Note: the PDK is modified. The flow below ran on IHP SG13G2 with a modified .lib file, in which the cells' delays, pin capacitances and power were randomly rescaled. The results are therefore not those of the original IHP SG13G2. The other PDK files (.lef, .gds, wire RC) are unchanged.

### config.mk
export PLATFORM = ihp-sg13g2
export DESIGN_NAME = vec_ldst_unit
export DESIGN_NICKNAME = d
export VERILOG_FILES = /design/src/rtl/vec_ldst_unit.sv
export SDC_FILE = /design/constraint.sdc
export NUM_CORES = 1
export LEC_CHECK = 0
export ABC_AREA = 1
export BUFFER_PORTS_ARGS = -buffer_cell sg13g2_buf_2
export CAP_MARGIN = 20
export CORE_AREA = 18 18 263 388
export DETAILED_ROUTE_END_ITERATION = 8
export DIE_AREA = 0 0 281 406
export LIB_FILES = /design/modified/sg13g2_stdcell_typ_1p20V_25C.lib
export PLACE_DENSITY = 0.8
export SLEW_MARGIN = 20
export SYNTH_ARGS = -nofsm -noshare
export SYNTH_HDL_FRONTEND = slang
export SYNTH_SLANG_ARGS = --single-unit
### constraint.sdc
create_clock -name Clk1 -period 2.61 [get_ports Clk1]
set_clock_uncertainty 0.2 [all_clocks]
set_input_delay 0.783 -clock Clk1 [delete_from_list [all_inputs] [get_ports Clk1]]
set_output_delay 0.783 -clock Clk1 [all_outputs]
set_load 0.01 [all_outputs]
### src/rtl/vec_ldst_unit.sv
// Vector load/store sequencer: vld streams 16 memory words into one vector
// register, vst streams one vector register out to 16 consecutive addresses.
//
// state   | meaning
// --------+---------------------------------------------------------------
// IDLE    | waiting for start
// LD_RD   | issuing RD for lanes 0..15, capturing the previous lane's word
// LD_WAIT | last read returns, lane 15 captured
// LD_VWR  | single parallel write of the assembled vector
// ST_VRD  | parallel read of the source vector register
// ST_WR   | issuing WR for lanes 0..15
// FIN     | done pulse; behaves like IDLE so a new start is taken here
module vec_ldst_unit #(
    parameter int LANES = 16
) (
    input  logic                  Clk1,
    input  logic                  Reset,
    input  logic                  start,
    input  logic                  op,
    input  logic [2:0]            vreg,
    input  logic [15:0]           base,
    output logic                  busy,
    output logic                  done,
    output logic [15:0]           Addr,
    output logic                  RD,
    output logic                  WR,
    output logic [15:0]           DataOut,
    input  logic [15:0]           DataIn,
    output logic [2:0]            vAddr,
    output logic                  vRD_p,
    output logic                  vWR_p,
    output logic [16*LANES-1:0]   vInP,
    input  logic [16*LANES-1:0]   vOutP
);

    localparam int         VW   = 16 * LANES;
    localparam int         LW   = $clog2(LANES);
    localparam logic [4:0] LAST = 5'(LANES - 1);

    typedef enum logic [2:0] {
        IDLE, LD_RD, LD_WAIT, LD_VWR, ST_VRD, ST_WR, FIN
    } state_t;

    state_t          state_q, state_d;
    logic [4:0]      cnt_q, cnt_d;
    logic [VW-1:0]   buf_q, buf_d;
    logic [2:0]      vreg_q, vreg_d;
    logic [15:0]     base_q, base_d;

    logic            busy_q, busy_d;
    logic            done_q, done_d;
    logic [15:0]     addr_q, addr_d;
    logic            rd_q, rd_d;
    logic            wr_q, wr_d;
    logic [15:0]     dout_q, dout_d;
    logic [2:0]      vaddr_q, vaddr_d;
    logic            vrd_q, vrd_d;
    logic            vwr_q, vwr_d;
    logic [VW-1:0]   vinp_q, vinp_d;

    logic [4:0]      nxt_cnt;
    logic [LW-1:0]   cap_lane;
    logic [LW-1:0]   nxt_lane;

    // Read data lags the address by one cycle, so LD_RD stores the lane
    // issued in the previous cycle.
    assign nxt_cnt  = cnt_q + 5'd1;
    assign cap_lane = LW'(cnt_q - 5'd1);
    assign nxt_lane = LW'(nxt_cnt);

    // Next-state and next-output logic; outputs are registered so each
    // branch sets what the bus should show in the following cycle.
    always_comb begin
        state_d = state_q;
        cnt_d   = cnt_q;
        buf_d   = buf_q;
        vreg_d  = vreg_q;
        base_d  = base_q;
        busy_d  = busy_q;
        done_d  = 1'b0;
        addr_d  = 16'd0;
        rd_d    = 1'b0;
        wr_d    = 1'b0;
        dout_d  = 16'd0;
        vaddr_d = 3'd0;
        vrd_d   = 1'b0;
        vwr_d   = 1'b0;
        vinp_d  = '0;

        case (state_q)
            IDLE, FIN: begin
                state_d = IDLE;
                busy_d  = 1'b0;
                if (start) begin
                    vreg_d = vreg;
                    base_d = base;
                    cnt_d  = 5'd0;
                    busy_d = 1'b1;
                    if (!op) begin
                        state_d = LD_RD;
                        rd_d    = 1'b1;
                        addr_d  = base;
                    end else begin
                        state_d = ST_VRD;
                        vrd_d   = 1'b1;
                        vaddr_d = vreg;
                    end
                end
            end
            LD_RD: begin
                if (cnt_q != 5'd0)
                    buf_d[{cap_lane, 4'b0000} +: 16] = DataIn;
                if (cnt_q == LAST) begin
                    state_d = LD_WAIT;
                end else begin
                    cnt_d  = nxt_cnt;
                    rd_d   = 1'b1;
                    addr_d = base_q + 16'(nxt_cnt);
                end
            end
            LD_WAIT: begin
                buf_d[VW-1 -: 16] = DataIn;
                state_d = LD_VWR;
                vwr_d   = 1'b1;
                vaddr_d = vreg_q;
                vinp_d  = buf_d;
            end
            LD_VWR: begin
                state_d = FIN;
                done_d  = 1'b1;
                busy_d  = 1'b0;
            end
            ST_VRD: begin
                buf_d   = vOutP;
                cnt_d   = 5'd0;
                state_d = ST_WR;
                wr_d    = 1'b1;
                addr_d  = base_q;
                dout_d  = vOutP[15:0];
            end
            ST_WR: begin
                if (cnt_q == LAST) begin
                    state_d = FIN;
                    done_d  = 1'b1;
                    busy_d  = 1'b0;
                end else begin
                    cnt_d  = nxt_cnt;
                    wr_d   = 1'b1;
                    addr_d = base_q + 16'(nxt_cnt);
                    dout_d = buf_q[{nxt_lane, 4'b0000} +: 16];
                end
            end
            default: begin
                state_d = IDLE;
                busy_d  = 1'b0;
            end
        endcase
    end

    // State, datapath and output registers; reset drops any partial buffer.
    always_ff @(posedge Clk1) begin
        if (Reset) begin
            state_q <= IDLE;
            cnt_q   <= 5'd0;
            buf_q   <= '0;
            vreg_q  <= 3'd0;
            base_q  <= 16'd0;
            busy_q  <= 1'b0;
            done_q  <= 1'b0;
            addr_q  <= 16'd0;
            rd_q    <= 1'b0;
            wr_q    <= 1'b0;
            dout_q  <= 16'd0;
            vaddr_q <= 3'd0;
            vrd_q   <= 1'b0;
            vwr_q   <= 1'b0;
            vinp_q  <= '0;
        end else begin
            state_q <= state_d;
            cnt_q   <= cnt_d;
            buf_q   <= buf_d;
            vreg_q  <= vreg_d;
            base_q  <= base_d;
            busy_q  <= busy_d;
            done_q  <= done_d;
            addr_q  <= addr_d;
            rd_q    <= rd_d;
            wr_q    <= wr_d;
            dout_q  <= dout_d;
            vaddr_q <= vaddr_d;
            vrd_q   <= vrd_d;
            vwr_q   <= vwr_d;
            vinp_q  <= vinp_d;
        end
    end

    assign busy    = busy_q;
    assign done    = done_q;
    assign Addr    = addr_q;
    assign RD      = rd_q;
    assign WR      = wr_q;
    assign DataOut = dout_q;
    assign vAddr   = vaddr_q;
    assign vRD_p   = vrd_q;
    assign vWR_p   = vwr_q;
    assign vInP    = vinp_q;

endmodule
### ihp-sg13g2_excerpts/config.mk
# From ihp-sg13g2/config.mk (excerpt)
# The design's config.mk overrides what is set with ?=.
export DONT_USE_CELLS += \
sg13g2_lgcp_1 \
sg13g2_sighold \
sg13g2_slgcp_1 \
sg13g2_dfrbp_2
export MIN_ROUTING_LAYER    ?= Metal2
export MAX_ROUTING_LAYER    ?= Metal5
### ihp-sg13g2_excerpts/tech.lef
# From ihp-sg13g2/lef/sg13g2_tech.lef (excerpt)
LAYER Metal2
  TYPE ROUTING ;
  DIRECTION VERTICAL ;
  PITCH 0.48 ;
  WIDTH 0.20 ;
END Metal2
LAYER Metal3
  TYPE ROUTING ;
  DIRECTION HORIZONTAL ;
  PITCH 0.42 ;
  WIDTH 0.20 ;
END Metal3
LAYER Metal4
  TYPE ROUTING ;
  DIRECTION VERTICAL ;
  PITCH 0.48 ;
  WIDTH 0.20 ;
END Metal4
LAYER Metal5
  TYPE ROUTING ;
  DIRECTION HORIZONTAL ;
  PITCH 0.42 ;
  WIDTH 0.20 ;
END Metal5
# From ihp-sg13g2/lef/sg13g2_stdcell.lef (excerpt)
SITE CoreSite
  CLASS CORE ;
  SIZE 0.48 BY 3.78 ;
END CoreSite
### ihp-sg13g2_excerpts/setRC.tcl
# From ihp-sg13g2/setRC.tcl (excerpt)
# Resistance in kohm and capacitance in pF, per um of wire. Final timing uses extracted values instead.
set_layer_rc -layer Metal2 -resistance 2.53519E-03 -capacitance 1.69121E-04
set_layer_rc -layer Metal3 -resistance 1.54329E-03 -capacitance 1.82832E-04
set_layer_rc -layer Metal4 -resistance 6.31424E-04 -capacitance 1.66454E-04
set_layer_rc -layer Metal5 -resistance 6.84051E-04 -capacitance 8.57431E-05
set_wire_rc -signal -resistance 2.07259E-03 -capacitance 1.73072E-04
set_wire_rc -clock -resistance 2.48603E-03 -capacitance 1.44812E-04
### ihp-sg13g2_excerpts/modified/cells.lib
/* modified .lib: these are not the original PDK's values */
/* An excerpt, not the whole library; the values are the modified ones that the flow read. Cells:
   for some kinds of gate, the type with the most instances after synthesis of the first run. Some
   cells of the worst setup path after synthesis of the first run are included. Some of that path's
   arcs have their delay table, with only the index points near the path's slews and loads. Further
   tables are examples, with their first few index points only. Everything else is left out. */
/* /design/modified/sg13g2_stdcell_typ_1p20V_25C.lib (modified) */
library (sg13g2_stdcell_typ_1p20V_25C) {
  delay_model : table_lookup;
  capacitive_load_unit (1,pf);
  leakage_power_unit : "1pW";
  time_unit : "1ns";
  voltage_unit : "1V";
  nom_voltage : 1.2;
  power_lut_template (POWER_7x7ds1) {
    variable_1 : input_transition_time;
    variable_2 : total_output_net_capacitance;
  }
  lu_table_template (TIMING_DELAY_7x7ds1) {
    variable_1 : input_net_transition;
    variable_2 : total_output_net_capacitance;
  }
  power_lut_template (passive_POWER_7x1ds1) {
    variable_1 : input_transition_time;
  }
  cell (sg13g2_a21oi_1) {
    area : 9.072;
    cell_leakage_power : 171.716;
    pin (Y) {
      direction : "output";
      function : "!((A1*A2)+B1)";
    }
    pin (A1) {
      direction : "input";
      capacitance : 0.00241114;
    }
    pin (A2) {
      direction : "input";
      capacitance : 0.00243959;
    }
    pin (B1) {
      direction : "input";
      capacitance : 0.00230263;
    }
  }
  cell (sg13g2_a21oi_2) {
    area : 14.5152;
    pin (Y) {
      direction : "output";
      function : "!((A1*A2)+B1)";
      timing () {
        related_pin : "A1";
        timing_sense : negative_unate;
        timing_type : combinational;
        cell_rise (TIMING_DELAY_7x7ds1) {
          index_1 ("0.0186, 0.0966, 0.174");
          index_2 ("0.001, 0.0468, 0.078");
          values ( \
            "0.0426892, 0.17852, 0.269002", \
            "0.0672979, 0.210893, 0.301835", \
            "0.0802396, 0.238021, 0.330107" \
          );
        }
      }
    }
    pin (A1) {
      direction : "input";
      capacitance : 0.00465043;
    }
    pin (A2) {
      direction : "input";
      capacitance : 0.00486422;
    }
    pin (B1) {
      direction : "input";
      capacitance : 0.00451209;
    }
  }
  cell (sg13g2_buf_1) {
    area : 7.2576;
    cell_leakage_power : 180.92;
    pin (X) {
      direction : "output";
      function : "A";
    }
    pin (A) {
      direction : "input";
      capacitance : 0.00205968;
    }
  }
  cell (sg13g2_buf_8) {
    area : 23.5872;
    pin (X) {
      direction : "output";
      function : "A";
      timing () {
        related_pin : "A";
        timing_sense : positive_unate;
        timing_type : combinational;
        cell_rise (TIMING_DELAY_7x7ds1) {
          index_1 ("0.0186, 0.0966, 0.174");
          index_2 ("0.001, 0.1872");
          values ( \
            "0.0575465, 0.132572", \
            "0.0964889, 0.172726", \
            "0.121824, 0.200084" \
          );
        }
      }
    }
    pin (A) {
      direction : "input";
      capacitance : 0.00779486;
    }
  }
  cell (sg13g2_dfrbpq_1) {
    area : 48.9888;
    cell_leakage_power : 459.464;
    pin (Q) {
      direction : "output";
      function : "IQ";
      timing () {
        related_pin : "CLK";
        timing_sense : non_unate;
        timing_type : rising_edge;
        cell_rise (TIMING_DELAY_7x7ds1) {
          index_1 ("0.0186, 0.0966");
          index_2 ("0.001, 0.0234, 0.039");
          values ( \
            "0.218837, 0.310178, 0.370821", \
            "0.271436, 0.363583, 0.424388" \
          );
        }
      }
    }
    pin (CLK) {
      direction : "input";
      capacitance : 0.0026035;
      internal_power () {
        rise_power (passive_POWER_7x1ds1) {
          index_1 ("0.0186, 0.0966");
          values ( \
            "0.0163493, 0.0157775" \
          );
        }
      }
    }
    pin (D) {
      direction : "input";
      capacitance : 0.00133444;
    }
    pin (RESET_B) {
      direction : "input";
      capacitance : 0.00478146;
    }
    ff (IQ,IQN) {
      clear : "RESET_B'";
      clocked_on : "CLK";
      next_state : "D";
    }
  }
  cell (sg13g2_inv_1) {
    area : 5.4432;
    cell_leakage_power : 55.4428;
    pin (Y) {
      direction : "output";
      function : "!(A)";
    }
    pin (A) {
      direction : "input";
      capacitance : 0.00200722;
    }
  }
  cell (sg13g2_inv_4) {
    area : 10.8864;
    pin (Y) {
      direction : "output";
      function : "!(A)";
      timing () {
        related_pin : "A";
        timing_sense : negative_unate;
        timing_type : combinational;
        cell_rise (TIMING_DELAY_7x7ds1) {
          index_1 ("0.0186, 0.0966");
          index_2 ("0.001, 0.0936");
          values ( \
            "0.0162087, 0.0818773", \
            "0.030134, 0.123019" \
          );
        }
      }
    }
    pin (A) {
      direction : "input";
      capacitance : 0.00785477;
    }
  }
  cell (sg13g2_nand2_1) {
    area : 7.2576;
    cell_leakage_power : 94.2449;
    pin (Y) {
      direction : "output";
      function : "!(A*B)";
      timing () {
        related_pin : "A";
        timing_sense : negative_unate;
        timing_type : combinational;
        cell_rise (TIMING_DELAY_7x7ds1) {
          index_1 ("0.0186, 0.0966");
          index_2 ("0.001, 0.0234, 0.039");
          values ( \
            "0.025217, 0.0964149, 0.144407", \
            "0.0485132, 0.143759, 0.193463" \
          );
        }
      }
      internal_power () {
        related_pin : "B";
        rise_power (POWER_7x7ds1) {
          index_1 ("0.0186, 0.0966, 0.174");
          index_2 ("0.001, 0.0234, 0.039");
          values ( \
            "0.00161125, 0.00173311, 0.00171273", \
            "0.00148524, 0.00162067, 0.00162496", \
            "0.00158133, 0.00156973, 0.00160038" \
          );
        }
      }
    }
    pin (A) {
      direction : "input";
      capacitance : 0.00277049;
    }
    pin (B) {
      direction : "input";
      capacitance : 0.002859;
    }
  }
  cell (sg13g2_nor2_1) {
    area : 7.2576;
    cell_leakage_power : 143.458;
    pin (Y) {
      direction : "output";
      function : "!(A+B)";
    }
    pin (A) {
      direction : "input";
      capacitance : 0.00218929;
    }
    pin (B) {
      direction : "input";
      capacitance : 0.00210172;
    }
  }
  cell (sg13g2_nor2b_2) {
    area : 12.7008;
    pin (Y) {
      direction : "output";
      function : "!(A+!B_N)";
      timing () {
        related_pin : "A";
        timing_sense : negative_unate;
        timing_type : combinational;
        cell_rise (TIMING_DELAY_7x7ds1) {
          index_1 ("0.0186, 0.0966, 0.174");
          index_2 ("0.001, 0.0468");
          values ( \
            "0.0442395, 0.240362", \
            "0.0738796, 0.29123", \
            "0.0888526, 0.339584" \
          );
        }
      }
    }
    pin (A) {
      direction : "input";
      capacitance : 0.00408359;
    }
    pin (B_N) {
      direction : "input";
      capacitance : 0.00192994;
    }
  }
  cell (sg13g2_o21ai_1) {
    area : 9.072;
    cell_leakage_power : 220.354;
    pin (Y) {
      direction : "output";
      function : "!((A1+A2)*B1)";
      timing () {
        related_pin : "A1";
        timing_sense : negative_unate;
        timing_type : combinational;
        cell_rise (TIMING_DELAY_7x7ds1) {
          index_1 ("0.0186, 0.0966");
          index_2 ("0.001, 0.0234");
          values ( \
            "0.0748625, 0.250462", \
            "0.10679, 0.286756" \
          );
        }
      }
      internal_power () {
        related_pin : "B1";
        rise_power (POWER_7x7ds1) {
          index_1 ("0.0186, 0.0966, 0.174");
          index_2 ("0.001, 0.0234, 0.039");
          values ( \
            "0.00205411, 0.00267701, 0.00266777", \
            "0.00186809, 0.00239073, 0.002438", \
            "0.00204793, 0.00221528, 0.00238067" \
          );
        }
      }
    }
    pin (A1) {
      direction : "input";
      capacitance : 0.00262981;
    }
    pin (A2) {
      direction : "input";
      capacitance : 0.00260567;
    }
    pin (B1) {
      direction : "input";
      capacitance : 0.00250351;
    }
  }
  cell (sg13g2_tiehi) {
    area : 7.2576;
    cell_leakage_power : 57.4854;
    pin (L_HI) {
      direction : "output";
      function : "1";
    }
  }
  cell (sg13g2_xnor2_1) {
    area : 14.5152;
    cell_leakage_power : 214.244;
    pin (Y) {
      direction : "output";
      function : "!(A^B)";
      timing () {
        related_pin : "A";
        timing_sense : non_unate;
        timing_type : combinational;
        cell_rise (TIMING_DELAY_7x7ds1) {
          index_1 ("0.0186, 0.0966");
          index_2 ("0.001, 0.0234");
          values ( \
            "0.0636434, 0.218106", \
            "0.0958672, 0.255742" \
          );
        }
      }
    }
    pin (A) {
      direction : "input";
      capacitance : 0.00545314;
    }
    pin (B) {
      direction : "input";
      capacitance : 0.00493566;
    }
  }
}
Results with the modified .lib:
The excerpt's cells in the synthesized netlist of the first run
{"cell": "dfrbpq_1", "count": 580, "area_um2": 28413.5}
{"cell": "nand2_1", "count": 561, "area_um2": 4071.5}
{"cell": "inv_1", "count": 477, "area_um2": 2596.4}
{"cell": "o21ai_1", "count": 369, "area_um2": 3347.6}
{"cell": "a21oi_1", "count": 335, "area_um2": 3039.1}
{"cell": "buf_1", "count": 201, "area_um2": 1458.8}
{"cell": "nor2_1", "count": 80, "area_um2": 580.6}
{"cell": "buf_8", "count": 6, "area_um2": 141.5}
{"cell": "inv_4", "count": 6, "area_um2": 65.3}
{"cell": "a21oi_2", "count": 4, "area_um2": 58.1}
{"cell": "xnor2_1", "count": 2, "area_um2": 29.0}
{"cell": "nor2b_2", "count": 1, "area_um2": 12.7}
{"cell": "tiehi", "count": 1, "area_um2": 7.3}
{"cell": "types not in the excerpt (15)", "count": 502, "area_um2": 5172.6}
{"cell": "all cells", "count": 3125, "area_um2": 48993.9}

Cell delays on the worst setup path before layout of the first run
No wires, ideal clock.
{"block": "synth_path_start", "kind": "flip-flop to flip-flop", "launch_clk_at_ns": 0.0000}
{"cell": "dfrbpq_1", "pins": "CLK -> Q", "edges": "rise -> rise", "input_transition_ns": 0.0000, "fanout": 1, "output_load_pF": 0.0079, "arc_delay_ns": 0.2345, "out_arrival_ns": 0.2345}
{"cell": "buf_8", "pins": "A -> X", "edges": "rise -> rise", "input_transition_ns": 0.0612, "fanout": 5, "output_load_pF": 0.0182, "arc_delay_ns": 0.0858, "out_arrival_ns": 0.3203}
{"cell": "nand2_2", "pins": "B -> Y", "edges": "rise -> fall", "input_transition_ns": 0.0254, "fanout": 3, "output_load_pF": 0.0125, "arc_delay_ns": 0.0676, "out_arrival_ns": 0.3879}
{"cell": "nand2_1", "pins": "A -> Y", "edges": "fall -> rise", "input_transition_ns": 0.0558, "fanout": 1, "output_load_pF": 0.0057, "arc_delay_ns": 0.0537, "out_arrival_ns": 0.4416}
{"cell": "nand2_2", "pins": "B -> Y", "edges": "rise -> fall", "input_transition_ns": 0.0449, "fanout": 1, "output_load_pF": 0.0032, "arc_delay_ns": 0.0518, "out_arrival_ns": 0.4934}
{"cell": "buf_4", "pins": "A -> X", "edges": "fall -> fall", "input_transition_ns": 0.0334, "fanout": 8, "output_load_pF": 0.0241, "arc_delay_ns": 0.0882, "out_arrival_ns": 0.5816}
{"cell": "inv_4", "pins": "A -> Y", "edges": "fall -> rise", "input_transition_ns": 0.0346, "fanout": 1, "output_load_pF": 0.0079, "arc_delay_ns": 0.0244, "out_arrival_ns": 0.6060}
{"cell": "buf_8", "pins": "A -> X", "edges": "rise -> rise", "input_transition_ns": 0.0182, "fanout": 6, "output_load_pF": 0.0160, "arc_delay_ns": 0.0634, "out_arrival_ns": 0.6693}
{"cell": "nand2_2", "pins": "A -> Y", "edges": "rise -> fall", "input_transition_ns": 0.0222, "fanout": 2, "output_load_pF": 0.0076, "arc_delay_ns": 0.0481, "out_arrival_ns": 0.7174}
{"cell": "a21oi_2", "pins": "A2 -> Y", "edges": "fall -> rise", "input_transition_ns": 0.0461, "fanout": 3, "output_load_pF": 0.0098, "arc_delay_ns": 0.0871, "out_arrival_ns": 0.8045}
{"cell": "a21oi_2", "pins": "A1 -> Y", "edges": "rise -> fall", "input_transition_ns": 0.0728, "fanout": 2, "output_load_pF": 0.0102, "arc_delay_ns": 0.0769, "out_arrival_ns": 0.8814}
{"cell": "a21oi_2", "pins": "A1 -> Y", "edges": "fall -> rise", "input_transition_ns": 0.0575, "fanout": 2, "output_load_pF": 0.0048, "arc_delay_ns": 0.0666, "out_arrival_ns": 0.9480}
{"cell": "nand4_1", "pins": "A -> Y", "edges": "rise -> fall", "input_transition_ns": 0.0532, "fanout": 1, "output_load_pF": 0.0032, "arc_delay_ns": 0.0964, "out_arrival_ns": 1.0444}
{"cell": "buf_4", "pins": "A -> X", "edges": "fall -> fall", "input_transition_ns": 0.0875, "fanout": 4, "output_load_pF": 0.0114, "arc_delay_ns": 0.1059, "out_arrival_ns": 1.1503}
{"cell": "inv_2", "pins": "A -> Y", "edges": "fall -> rise", "input_transition_ns": 0.0271, "fanout": 1, "output_load_pF": 0.0028, "arc_delay_ns": 0.0216, "out_arrival_ns": 1.1720}
{"cell": "nand4_1", "pins": "A -> Y", "edges": "rise -> fall", "input_transition_ns": 0.0147, "fanout": 3, "output_load_pF": 0.0095, "arc_delay_ns": 0.1372, "out_arrival_ns": 1.3091}
{"cell": "nor2b_2", "pins": "A -> Y", "edges": "fall -> rise", "input_transition_ns": 0.1576, "fanout": 1, "output_load_pF": 0.0079, "arc_delay_ns": 0.1225, "out_arrival_ns": 1.4316}
{"cell": "buf_8", "pins": "A -> X", "edges": "rise -> rise", "input_transition_ns": 0.1052, "fanout": 4, "output_load_pF": 0.0131, "arc_delay_ns": 0.1043, "out_arrival_ns": 1.5359}
{"cell": "nand2_2", "pins": "A -> Y", "edges": "rise -> fall", "input_transition_ns": 0.0251, "fanout": 3, "output_load_pF": 0.0132, "arc_delay_ns": 0.0630, "out_arrival_ns": 1.5989}
{"cell": "inv_4", "pins": "A -> Y", "edges": "fall -> rise", "input_transition_ns": 0.0588, "fanout": 2, "output_load_pF": 0.0078, "arc_delay_ns": 0.0293, "out_arrival_ns": 1.6281}
{"cell": "nand2_2", "pins": "A -> Y", "edges": "rise -> fall", "input_transition_ns": 0.0224, "fanout": 2, "output_load_pF": 0.0080, "arc_delay_ns": 0.0492, "out_arrival_ns": 1.6773}
{"cell": "nand2_2", "pins": "A -> Y", "edges": "fall -> rise", "input_transition_ns": 0.0478, "fanout": 1, "output_load_pF": 0.0055, "arc_delay_ns": 0.0385, "out_arrival_ns": 1.7159}
{"cell": "nand2_2", "pins": "A -> Y", "edges": "rise -> fall", "input_transition_ns": 0.0308, "fanout": 1, "output_load_pF": 0.0047, "arc_delay_ns": 0.0438, "out_arrival_ns": 1.7596}
{"cell": "a21oi_2", "pins": "A1 -> Y", "edges": "fall -> rise", "input_transition_ns": 0.0365, "fanout": 1, "output_load_pF": 0.0013, "arc_delay_ns": 0.0493, "out_arrival_ns": 1.8089}
{"block": "synth_capture", "arrival_ns": 1.8089, "required_ns": 2.2373, "path_slack_ns": 0.4284}

Results with the modified .lib:
==> reports/results.env, run 1 <==
STATUS='finished, violations left'
VIOLATIONS_IN_THE_FINAL_REPORTS='fanout limit'
SYNTH-XOR-AREA-SHARE=0.000889
CELLPOWERDENSITY_nW_PER_UM2=445
END_KIND='flip-flop'
ANT_NETS=0
FIRST_PASS_ITERS=6
FINAL_PERIOD_MINUS_WORST_SETUP_SLACK_NS=2.49
ROUTE.DETAILED.WL_PER_INST_UM=33.7
DRC=0
METAL3_WIRELENGTH_MM=66.7
GRT_START_MAX_NET_PINS=17
CORE_REGION_AREA_UM2=89600
TRACK_USAGE=0.170
CRITICAL_PATH.MOST_COMMON_CELL='buf_1'
MAXIMUM_VDD_IR_DROP_V=0.0104
TIGHTEST_SLEW_NS=0.488
TIMING.HOLD.WS_NS=0.169
ANTENNA_FOUND_INITIAL=0
YOSYSUNIQUECELLTYPES=28
FLOORPLAN.INITIALDENSITY=0.547
GR-TOTAL-OVERFLOW=0
SYNTH_FF_TYPE='dfrbpq_1'
TIMING.FINAL.CRIT_SHARE=0.952
NUM_CLOCK_SINKS=580
CP.REQUIRED_NS=2.50
SYNTHMUXAREASHARE=0
CLK_TRANSITION_REPORTED_PATHS_NS=0.03
FP-ROW-COUNT=97
DIEHEIGHT_UM=406
PLACE_CONGESTION=0.618
DRV_FANOUT=1
COMBINATIONAL_FAMILY_WITH_THE_MOST_AREA_AFTER_SYNTHESIS='compound AO/OA/AOI/OAI gates'
TIMING.CRITICAL_PATH.ARRIVAL_NS=2.38
DIEAREA_UM2=114000
CTSROOTBUFFERMASTER='buf_16'
FMAX_GHz=0.402
GRT_FIRST_PASS_WIRELENGTH_MM=213
FLOORPLAN.DIE.WIDTH_UM=281
LEAKAGEPOWER_uW=2.22
SYNTH.AVG_CELL_AREA_UM2=15.7
DRIVE_GT1_FRAC=0.167
DR_WL_METAL4_MM=17.2
WORSTSETUPPATHTYPE='reg2reg'
CRIT_CHAIN='nand2_2 > inv_4 > buf_1 > buf_1 > buf_1 > buf_1 > nand2_1 > nand4_1 > o21ai_1 > inv_1 > o21ai_1 > a21oi_1'
CTS.HTREE.LEVELS=4
POSTCTSHOLDBUFS=0
CPPEAKSTAGEDELAY_NS=0.32
TIMING.CRITICAL_PATH.BUF_INV=6
HOLD_PATH.CLASS='reg2reg'
SYNTH_COMPOUND_GATE_AREA_SHARE=0.188
UTIL_AFTER_LAYOUT=0.712
TIMING.FINAL.SETUP_VIOLATIONS=0
PLACE_HPWL_MM=125
CTS_TREE='done'
FINAL.FILL_COUNT=4153
CLOCK_TREE.BUFFER_DEPTH=3
FIN_SETUP_TNS_NS=0
METAL2_LENGTH_MM=67.6
DESIGN.FINAL.NETS=4811
SETUP_REPAIR_AFTER_GLOBAL_ROUTING_MISSED_ITS_MARGIN='true'
CTS_BUFFERS=90
CRITPATHSLOWESTCELL='dfrbpq_1'
SYNTHCELLS=3125
SYNTH_WARNINGS=1
PATH_MAX_FANOUT=8
FLOORPLAN.IO_PINS=592
CP_TOP_FAMILY='buffers and inverters'
SYNTH_SIMPLE_GATE_AREA_SHARE=0.130
CRIT_PATH_START_KIND='flip-flop'
DRV_CAP=0
POWER_TOTAL_uW=28400
SEQ_AREA_FRAC_SYNTH=0.580
DETAILEDROUTE.FIRSTITERATIONVIOLATIONS=3058
PORT_BUFFERS=591
POSTSYNTHREGISTERBITS=580
SYNTH.CELL_AREA_UM2=49000
ROUTE.VIAS.TOTAL=27300
VIAS_IN_THE_FIRST_GLOBAL_ROUTE=25500
DRV_SLEW=0
VIA_PER_INST=6.04
POSTROUTEWIRELENGTH_MM=153
TAPS=0
TOTAL_COUNT_OF_HOLD_CHECK_FAILURES_IN_THE_FINAL_REPORT=0
RELATIVE_SLEW_SLACK=0.805
CLOCK_LATENCY_NS=0.33
N_ANTENNA_CELL=0
SYNTH_TO_LAYOUT_AREA_GROWTH_PCT=30.1
-- cell usage after synthesis, drive strengths merged, types with 7 or more instances --
cell type | count | share of area
dfrbpq | 580 | 0.58
nand4 | 64 | 0.014
nor2b | 17 | 0.0032
o21ai | 369 | 0.068
nand3 | 69 | 0.013
inv | 500 | 0.057
buf | 267 | 0.045
nor2 | 80 | 0.012
nand2 | 574 | 0.086
nand2b | 7 | 0.0013
a22oi | 248 | 0.055
a21oi | 339 | 0.063
-- cell usage in the layout, fill, tap and decap left out --
cell	count
a21o_1	1
a21oi_1	335
a21oi_2	4
a221oi_1	3
a22oi_1	248
buf_1	376
buf_16	97
buf_2	608
buf_4	1
buf_8	2
dfrbpq_1	579
dfrbpq_2	1
inv_1	476
inv_2	18
inv_4	7
nand2_1	561
nand2_2	13
nand2b_1	7
nand3_1	69
nand3b_1	1
nand4_1	64
nor2_1	78
nor2_2	2
nor2b_1	16
nor2b_2	1
nor3_1	1
nor4_1	1
o21ai_1	369
tiehi	580
xnor2_1	2
xor2_1	1
-- state kept, by name (all words and copies together) (netlist names), 5 cells and up --
register  flops
buf_q       256
vInP        256
Addr         16
DataOut      16
base_q       16
cnt_q         5
-- stage by stage --
step	std cells	instance area [µm²]	setup slack, ns
floorplan	3704	53200	0.428
global placement	4416	59300	0.140
detailed placement	4416	59300	0.00791
CTS	4514	63700	0.0130
global route	4522	63800	-0.0445
finish	4522	63800	0.124
-- where the power goes --
part | internal [µW] | switching, µW
combinational | 473 | 840
clock | 6040 | 2600
sequential | 18300 | 142
-- per-layer routing --
layer	up-vias	GRT usage	part of all wire
Metal1	12900	-	-
Metal3	1914	0.264	0.44
Metal5	-	0.00238	0.0071
Metal2	12400	0.404	0.44
Metal4	91	0.0289	0.11
-- tightest hold or removal path, delay by kind of cell (launching register included) --
family | cells | cell delay [ns]
buffers and inverters | 1 | 0.03
AND/OR/NAND/NOR | 1 | 0.05
flip-flops | 1 | 0.25
-- what timing repair did --
action / in CTS / in global routing
endpoints found under the hold margin: 0 / 0
setup buffers: 0 / 8
setup endpoints to repair: 0 / 182
gates resized for setup: 0 / 4
-- worst paths after layout --
check             slack, ns    endpoint  cells after the start  startpoint
setup / recovery       0.12  DataOut[9]                     12    cnt_q[1]
hold reg to reg        0.17    vInP[98]                      2   buf_q[98]
setup reg to reg       0.12  DataOut[9]                     12    cnt_q[1]
hold / removal         0.17    vInP[98]                      2   buf_q[98]
-- cell families (layout without fill, tap and decap cells) --
kind of cell    count (synthesis)  after routing
simple gates                  814            814
other cells                     1            580
buf+inv                       767           1585
compound gates                960            960
xor+xnor                        3              3
flops                         580            580
-- final cells by class --
type                    count  area, µm²  area share
flip-flops and latches    580      28400       0.446
multi-input cells        1777      15600       0.245
clock buffers              97       4400      0.0690
clock inverters             1       10.9    0.000171
tie cells                 580       4210      0.0660
repair buffers            987       8310       0.130
inverters                 500       2790      0.0437
Power figures use the tool's default switching activity.
==> run 2: changes to the inputs <==
Settings changed: ABC_AREA 1 to unset, CORE_AREA 18 18 263 388 to 18 18 262 386, DIE_AREA 0 0 281 406 to 0 0 280 404.
Results with the modified .lib:
==> run 2 against run 1 <==
  * The run still ends with fanout limit unresolved
  * Wire length fell by 2.9%
  * Cell count down 17%
  * Combinational power decreased by 3%
  * Synthesized area fell by 1.2%
  * Critical path type unchanged
  * Largest cell class unchanged
==> reports/results.env, run 2 <==
HP-START='vreg_q[2]'
HOLD-PATH-CELL-COUNT=2
CLOCK_TREE.BUFFER_DEPTH=3
RELATIVE_SLEW_SLACK=0.750
FMAX_GHz=0.394
SYNTHCELLS=2409
FLOORPLAN.IO_PINS=592
ROUTE.VIAS.TOTAL=24100
TAPS=0
GR-TOTAL-OVERFLOW=0
TOTAL_COUNT_OF_HOLD_CHECK_FAILURES_IN_THE_FINAL_REPORT=0
GRT_START_MAX_NET_PINS=17
COMB_POWER_SHARE=0.045
CTS.HTREE.LEVELS=4
DRC=0
YS_TOP_CELLS_BY_AREA='dfrbpq_1 (59%), a221oi_1 (6.8%), mux4_1 (6.3%), and2_1 (5.2%), nor2_1 (5.1%)'
YOSYSMOSTFREQUENTCELL='dfrbpq_1'
VIA_PER_INST=6.45
ROUTE.DETAILED.WL_PER_INST_UM=39.7
DIEHEIGHT_UM=404
CORE_REGION_AREA_UM2=89200
ANTENNA_FOUND_INITIAL=0
RR_WORST_DEPTH=7
STARTPOINT_OF_THE_WORST_SLACK_REG_TO_REG_TIMING_PATH='cnt_q[0]'
SHARE_CLK_OF_TOTAL_POWER=0.306
STATUS='finished, violations left'
TIMING.CRITICAL_PATH.ARRIVAL_NS=2.49
POSTSYNTHREGISTERBITS=580
CTS_BUFFERS=90
DETAILEDROUTE.FIRSTITERATIONVIOLATIONS=2486
PORT_BUFFERS=591
CRIT_PATH_START_KIND='flip-flop'
MAXIMUM_VDD_IR_DROP_V=0.00697
SYNTH.CELL_AREA_UM2=48400
ANT_NETS=0
PATH_MAX_FANOUT=8
DESIGN.FINAL.NETS=4023
UTIL_AFTER_LAYOUT=0.697
VIOLATIONS_IN_THE_FINAL_REPORTS='fanout limit'
VIAS_IN_THE_FIRST_GLOBAL_ROUTE=23200
SYNTH_TO_LAYOUT_AREA_GROWTH_PCT=28.5
NETSWITCHINGFRACTION=0.122
PLACE_HPWL_MM=121
FLOORPLAN.INITIALDENSITY=0.542
SYNTH_WARNINGS=1
LEAKAGEPOWER_uW=2.36
DRV_FANOUT=1
YS_TOP_CELLS_BY_COUNT='dfrbpq_1 (580), nor2_1 (338), and2_1 (279)'
AREA_LEADER_NETLIST='dfrbpq_1'
SYNTH_FF_TYPE='dfrbpq_1'
PLACE_CONGESTION=0.632
FF_TO_FF_SETUP_SLACK_NS=0.07
FINAL_PERIOD_MINUS_WORST_SETUP_SLACK_NS=2.54
TRACK_USAGE=0.166
SEQ_POWER_SHARE=0.649
CLK_TRANSITION_REPORTED_PATHS_NS=0.03
SWITCHINGPOWER_uW=3430
POST_CTS.REPAIR.SETUP_BUFFERS=0
DRV_CAP=0
WORSTSETUPPATHTYPE='reg2reg'
CTSROOTBUFFERMASTER='buf_16'
INTERNAL-POWER_uW=24800
END_KIND='flip-flop'
HOLD_PATH.CLASS='reg2reg'
DIEAREA_UM2=113000
YOSYSUNIQUECELLTYPES=36
DRV_SLEW=0
HOLD-PATH-ENDPOINT='vreg_q[2]'
SYNTH.AVG_CELL_AREA_UM2=20.1
POSTROUTEWIRELENGTH_MM=148
GRT_FIRST_PASS_WIRELENGTH_MM=206
CP.REQUIRED_NS=2.57
NUM_CLOCK_SINKS=580
CLOCK_LATENCY_NS=0.35
SHARE_OF_THE_SYNTHESIZED_AREA_IN_THE_TOP_CELL_TYPE=0.587
FP-ROW-COUNT=97
TIGHTEST_SLEW_NS=0.627
TIMING.FINAL.CRIT_SHARE=0.972
SEQ_AREA_FRAC_SYNTH=0.587
LAYOUT_COMMONEST_CELL='buf_2'
FIRST_PASS_ITERS=5
DRIVE_GT1_FRAC=0.195
TIMING.FINAL.SETUP_VIOLATIONS=0
CELLPOWERDENSITY_nW_PER_UM2=453
SETUP_REPAIR_AFTER_GLOBAL_ROUTING_MISSED_ITS_MARGIN='false'
N_ANTENNA_CELL=0
CTS_TREE='done'
FLOORPLAN.DIE.WIDTH_UM=280
MOSTFREQUENTLAYOUTCELLS='buf_2 (607), tiehi (580), dfrbpq_1 (579)'
RR_ENDPOINT='DataOut[14]'
FIN_SETUP_TNS_NS=0
## run 2: cell count changes after synthesis, moves of 279 or more
cell / delta
a21oi_1: -280
and2_1: +279
inv_1: -463
nand2_1: -488
o21ai_1: -332
## run 2: repair_timing
| action | 4_1_cts | 5_1_grt |
|---|---|---|
| endpoints found under the setup margin | 0 | 4 |
| gates resized for setup | 0 | 5 |
| hold buffers | 0 | 0 |
## run 2: area by class of cell
cell class / count / area [µm²]
multi-input combinational: 1504 / 17000
sequential: 580 / 28400
inverter: 14 / 76.2
fill: 3918 / 27000
clock inverter: 1 / 10.9
timing repair buffer: 958 / 8120
tie: 580 / 4210
clock buffer: 97 / 4400
## run 2: worst max path at each step
stage,startpoint,endpoint,slack [ns]
after floorplan,cnt_q[0],DataOut[7],0.59
after global placement,cnt_q[0],DataOut[11],0.20
after detailed placement,cnt_q[1],buf_q[122],0.12
after CTS,cnt_q[1],buf_q[122],0.11
after global routing,cnt_q[0],buf_q[36],0.01
final,cnt_q[0],DataOut[14],0.07
## run 2: kinds of logic (layout without fill, tap and decap cells)
logic type	count (synthesis)	in the layout	share of synthesized area
buffers and inverters	324	1070	0.0626
flip-flops	580	580	0.587
XOR/XNOR	16	16	0.00480
multiplexers	97	97	0.0694
other	1	580	0.000150
AO/OA/AOI/OAI	380	380	0.0995
AND/OR/NAND/NOR	1011	1011	0.176
## run 2: critical path: stages (launching register included)
cell and delay [ns]:
dfrbpq_1 0.37, buf_2 0.24, buf_4 0.21, buf_1 0.28, mux4_1 0.55, mux4_1 0.36, a22oi_1 0.09, nor2_1 0.06
## run 2: per-layer routing
layer	track usage	wire length, µm	vias up
Metal5	0.00114	797	-
Metal4	0.0267	14400	89
Metal3	0.263	65800	1608
Metal2	0.386	67200	11200
Metal1	-	-	11200
## run 2: per-stage QoR
step / total power (µW) / instances / worst slack (ns) / hold slack (ns) / area, µm²
4_1_cts: 28100 / 3734 / 0.107 / 0.185 / 62200
3_5_place_dp: 19600 / 3636 / 0.116 / 0.175 / 57800
2_1_floorplan: 19100 / 2988 / 0.586 / 0.160 / 52600
5_1_grt: 28600 / 3734 / 0.0135 / 0.172 / 62200
3_3_place_gp: 19600 / 3636 / 0.200 / 0.172 / 57800
6_report: 28200 / 3734 / 0.0727 / 0.186 / 62200
## run 2: power by group through the flow
stage	clock, µW	sequential [µW]	combinational [µW]
finish	8630	18300	1270
CTS	8600	18300	1220
global placement	0	18400	1180
detailed placement	0	18400	1210
floorplan	0	18400	781
global route	8910	18300	1370
==> run 3: changes to the inputs <==
Settings changed: BUFFER_PORTS_ARGS -buffer_cell sg13g2_buf_2 to unset, CORE_AREA 18 18 262 386 to 18 18 299 302, CTS_BUF_LIST set to sg13g2_buf_4 sg13g2_buf_8 sg13g2_buf_16, DIE_AREA 0 0 280 404 to 0 0 317 320, DONT_BUFFER_PORTS set to 1, PLACE_DENSITY 0.8 to 0.81.
Results with the modified .lib:
==> run 3 against run 2 <==
  * The run still ends with fanout limit unresolved
  * Cell area fell by 9.4%
  * Cell count fell by 18%
  * Clock-buffer cell count did not move
  * Fmax rose by 1.8%
  * Sequential share of layout area rose by 4.7 points
  * Critical endpoint is now DataOut[10]
  * Clock power barely moved
  * First-iteration DRC count rose by 13%
  * Wire length fell by 5.6%
==> reports/results.env, run 3 (same netlist as run 2, synthesis figures left out) <==
STATUS='finished, violations left'
VIOLATIONS_IN_THE_FINAL_REPORTS='fanout limit'
MOSTFREQUENTLAYOUTCELLS='tiehi (580), dfrbpq_1 (578), nor2_1 (336)'
TRACK_USAGE=0.174
DRIVE_GT1_FRAC=0.0519
CORE_REGION_AREA_UM2=78400
CTS_TREE='done'
ROUTE.DETAILED.WL_PER_INST_UM=45.6
CLOCK_LATENCY_NS=0.33
GRT_START_MAX_NET_PINS=293
ANTENNA_FOUND_INITIAL=0
SYNTH_TO_LAYOUT_AREA_GROWTH_PCT=16.4
ANT_NETS=0
CRIT_PATH_START_KIND='flip-flop'
NUM_CLOCK_SINKS=580
END_KIND='flip-flop'
FLOORPLAN.IO_PINS=592
GR-TOTAL-OVERFLOW=0
FINAL_DESIGN_AREA_NO_FILL_UM2=56300
CTS_BUFFERS=90
GRT_FIRST_PASS_WIRELENGTH_MM=191
DRV_CAP=0
DESIGN.FINAL.NETS=3355
FLOORPLAN.DIE.WIDTH_UM=317
PATH_MAX_FANOUT=8
VIAS_IN_THE_FIRST_GLOBAL_ROUTE=20500
FINAL_PERIOD_MINUS_WORST_SETUP_SLACK_NS=2.49
RELATIVE_SLEW_SLACK=0.671
CELLPOWERDENSITY_nW_PER_UM2=493
CTS.HTREE.LEVELS=4
LAYOUT_COMMONEST_CELL='tiehi'
TOTAL_COUNT_OF_HOLD_CHECK_FAILURES_IN_THE_FINAL_REPORT=0
DETAILEDPLACE.WORSTSLACK_NS=0.0361
WORSTSETUPPATHTYPE='reg2reg'
TIMING.CRITICAL_PATH.BUF_INV=3
FP-ROW-COUNT=74
PLACE_CONGESTION=0.621
PLACEMENT.CELL_AREA_UM2=51800
N_ANTENNA_CELL=0
DRV_SLEW=0
CLOCK_TREE.BUFFER_DEPTH=3
HOLD_PATH.CLASS='reg2reg'
TIGHTEST_SLEW_NS=0.826
ROUTE.VIAS.TOTAL=22000
FLOORPLAN.INITIALDENSITY=0.617
DETAILEDROUTE.FIRSTITERATIONVIOLATIONS=2811
LAYOUTNONFILLERINSTCOUNT=3066
TAPS=0
TIMING.FINAL.CRIT_SHARE=0.955
SETUP_WS_NS=0.117
PLACE_HPWL_MM=107
CLK_TRANSITION_REPORTED_PATHS_NS=0.03
TIMING.CRITICAL_PATH.ARRIVAL_NS=2.44
VIA_PER_INST=7.19
MAXIMUM_VDD_IR_DROP_V=0.0120
DRC=0
PORT_BUFFERS=0
TIMING.FINAL.SETUP_VIOLATIONS=0
DRV_FANOUT=1
CTSROOTBUFFERMASTER='buf_16'
CRITPATHSLOWESTCELL='mux4_1'
LEAKAGEPOWER_uW=1.92
POSTROUTEWIRELENGTH_MM=140
CRIT_CHAIN='buf_1 > buf_1 > buf_1 > mux4_1 > mux4_1 > a22oi_1 > nor2_1'
CP.REQUIRED_NS=2.56
DP.CELLS=2963
CP_TOP_FAMILY='buffers and inverters'
FMAX_GHz=0.401
DIEHEIGHT_UM=320
FIRST_PASS_ITERS=5
CRITICAL_PATH.MOST_COMMON_CELL='buf_1'
DIEAREA_UM2=101000
CPPEAKSTAGEDELAY_NS=0.42
[run 3: cell types whose count changed in the layout (fill, tap and decap cells not counted), sizes merged]
cell and change:
buf -668
[run 3: final cells by class]
class | count | area [µm²]
Clock inverter | 1 | 10.9
Multi-Input combinational cell | 1504 | 17000
Clock buffer | 97 | 4400
Fill cell | 3213 | 22100
Timing Repair Buffer | 290 | 2240
Tie cell | 580 | 4210
Inverter | 14 | 76.2
Sequential cell | 580 | 28400
[run 3: metal layers]
metal   up-vias  routed length, µm  global-route usage
Metal2    10500              62700               0.410
Metal5        -                684            0.000868
Metal1     9825                  -                   -
Metal3     1607              60200               0.265
Metal4       74              16400              0.0393
[run 3: worst paths after layout]
path | slack (ns) | startpoint | to | cells past startpoint
worst max-delay path | 0.12 | cnt_q[1] | DataOut[10] | 7
worst min-delay path | 0.19 | vreg_q[1] | vreg_q[1] | 2
worst max register to register | 0.12 | cnt_q[1] | DataOut[10] | 7
worst min register to register | 0.19 | vreg_q[1] | vreg_q[1] | 2
[run 3: timing repair]
action | in CTS | in global routing
pin swaps | 0 | 5
endpoints found under the setup margin | 3 | 259
hold buffers | 0 | 0
setup buffers | 0 | 5
hold endpoints to repair | 0 | 0
resized for setup | 1 | 18
[run 3: per-stage QoR]
step           hold WS [ns]  total power [µW]   TNS [ns]   util
3_5_place_dp          0.179             19300          0  0.661
6_report              0.190             27800          0  0.719
5_1_grt               0.211             28100  -0.000172  0.719
2_1_floorplan         0.160             19100          0      -
4_1_cts               0.190             27700          0  0.717
3_3_place_gp          0.175             19200          0  0.661
[run 3: worst min-delay path, stage by stage (launching register included)]
cell,delay (ns)
dfrbpq_1,0.25
nand2_1,0.04
a21oi_1,0.06
[run 3: where the power goes]
group	internal [µW]	switching [µW]
sequential	18200	120
combinational	393	501
clock	6040	2560
total	24600	3180
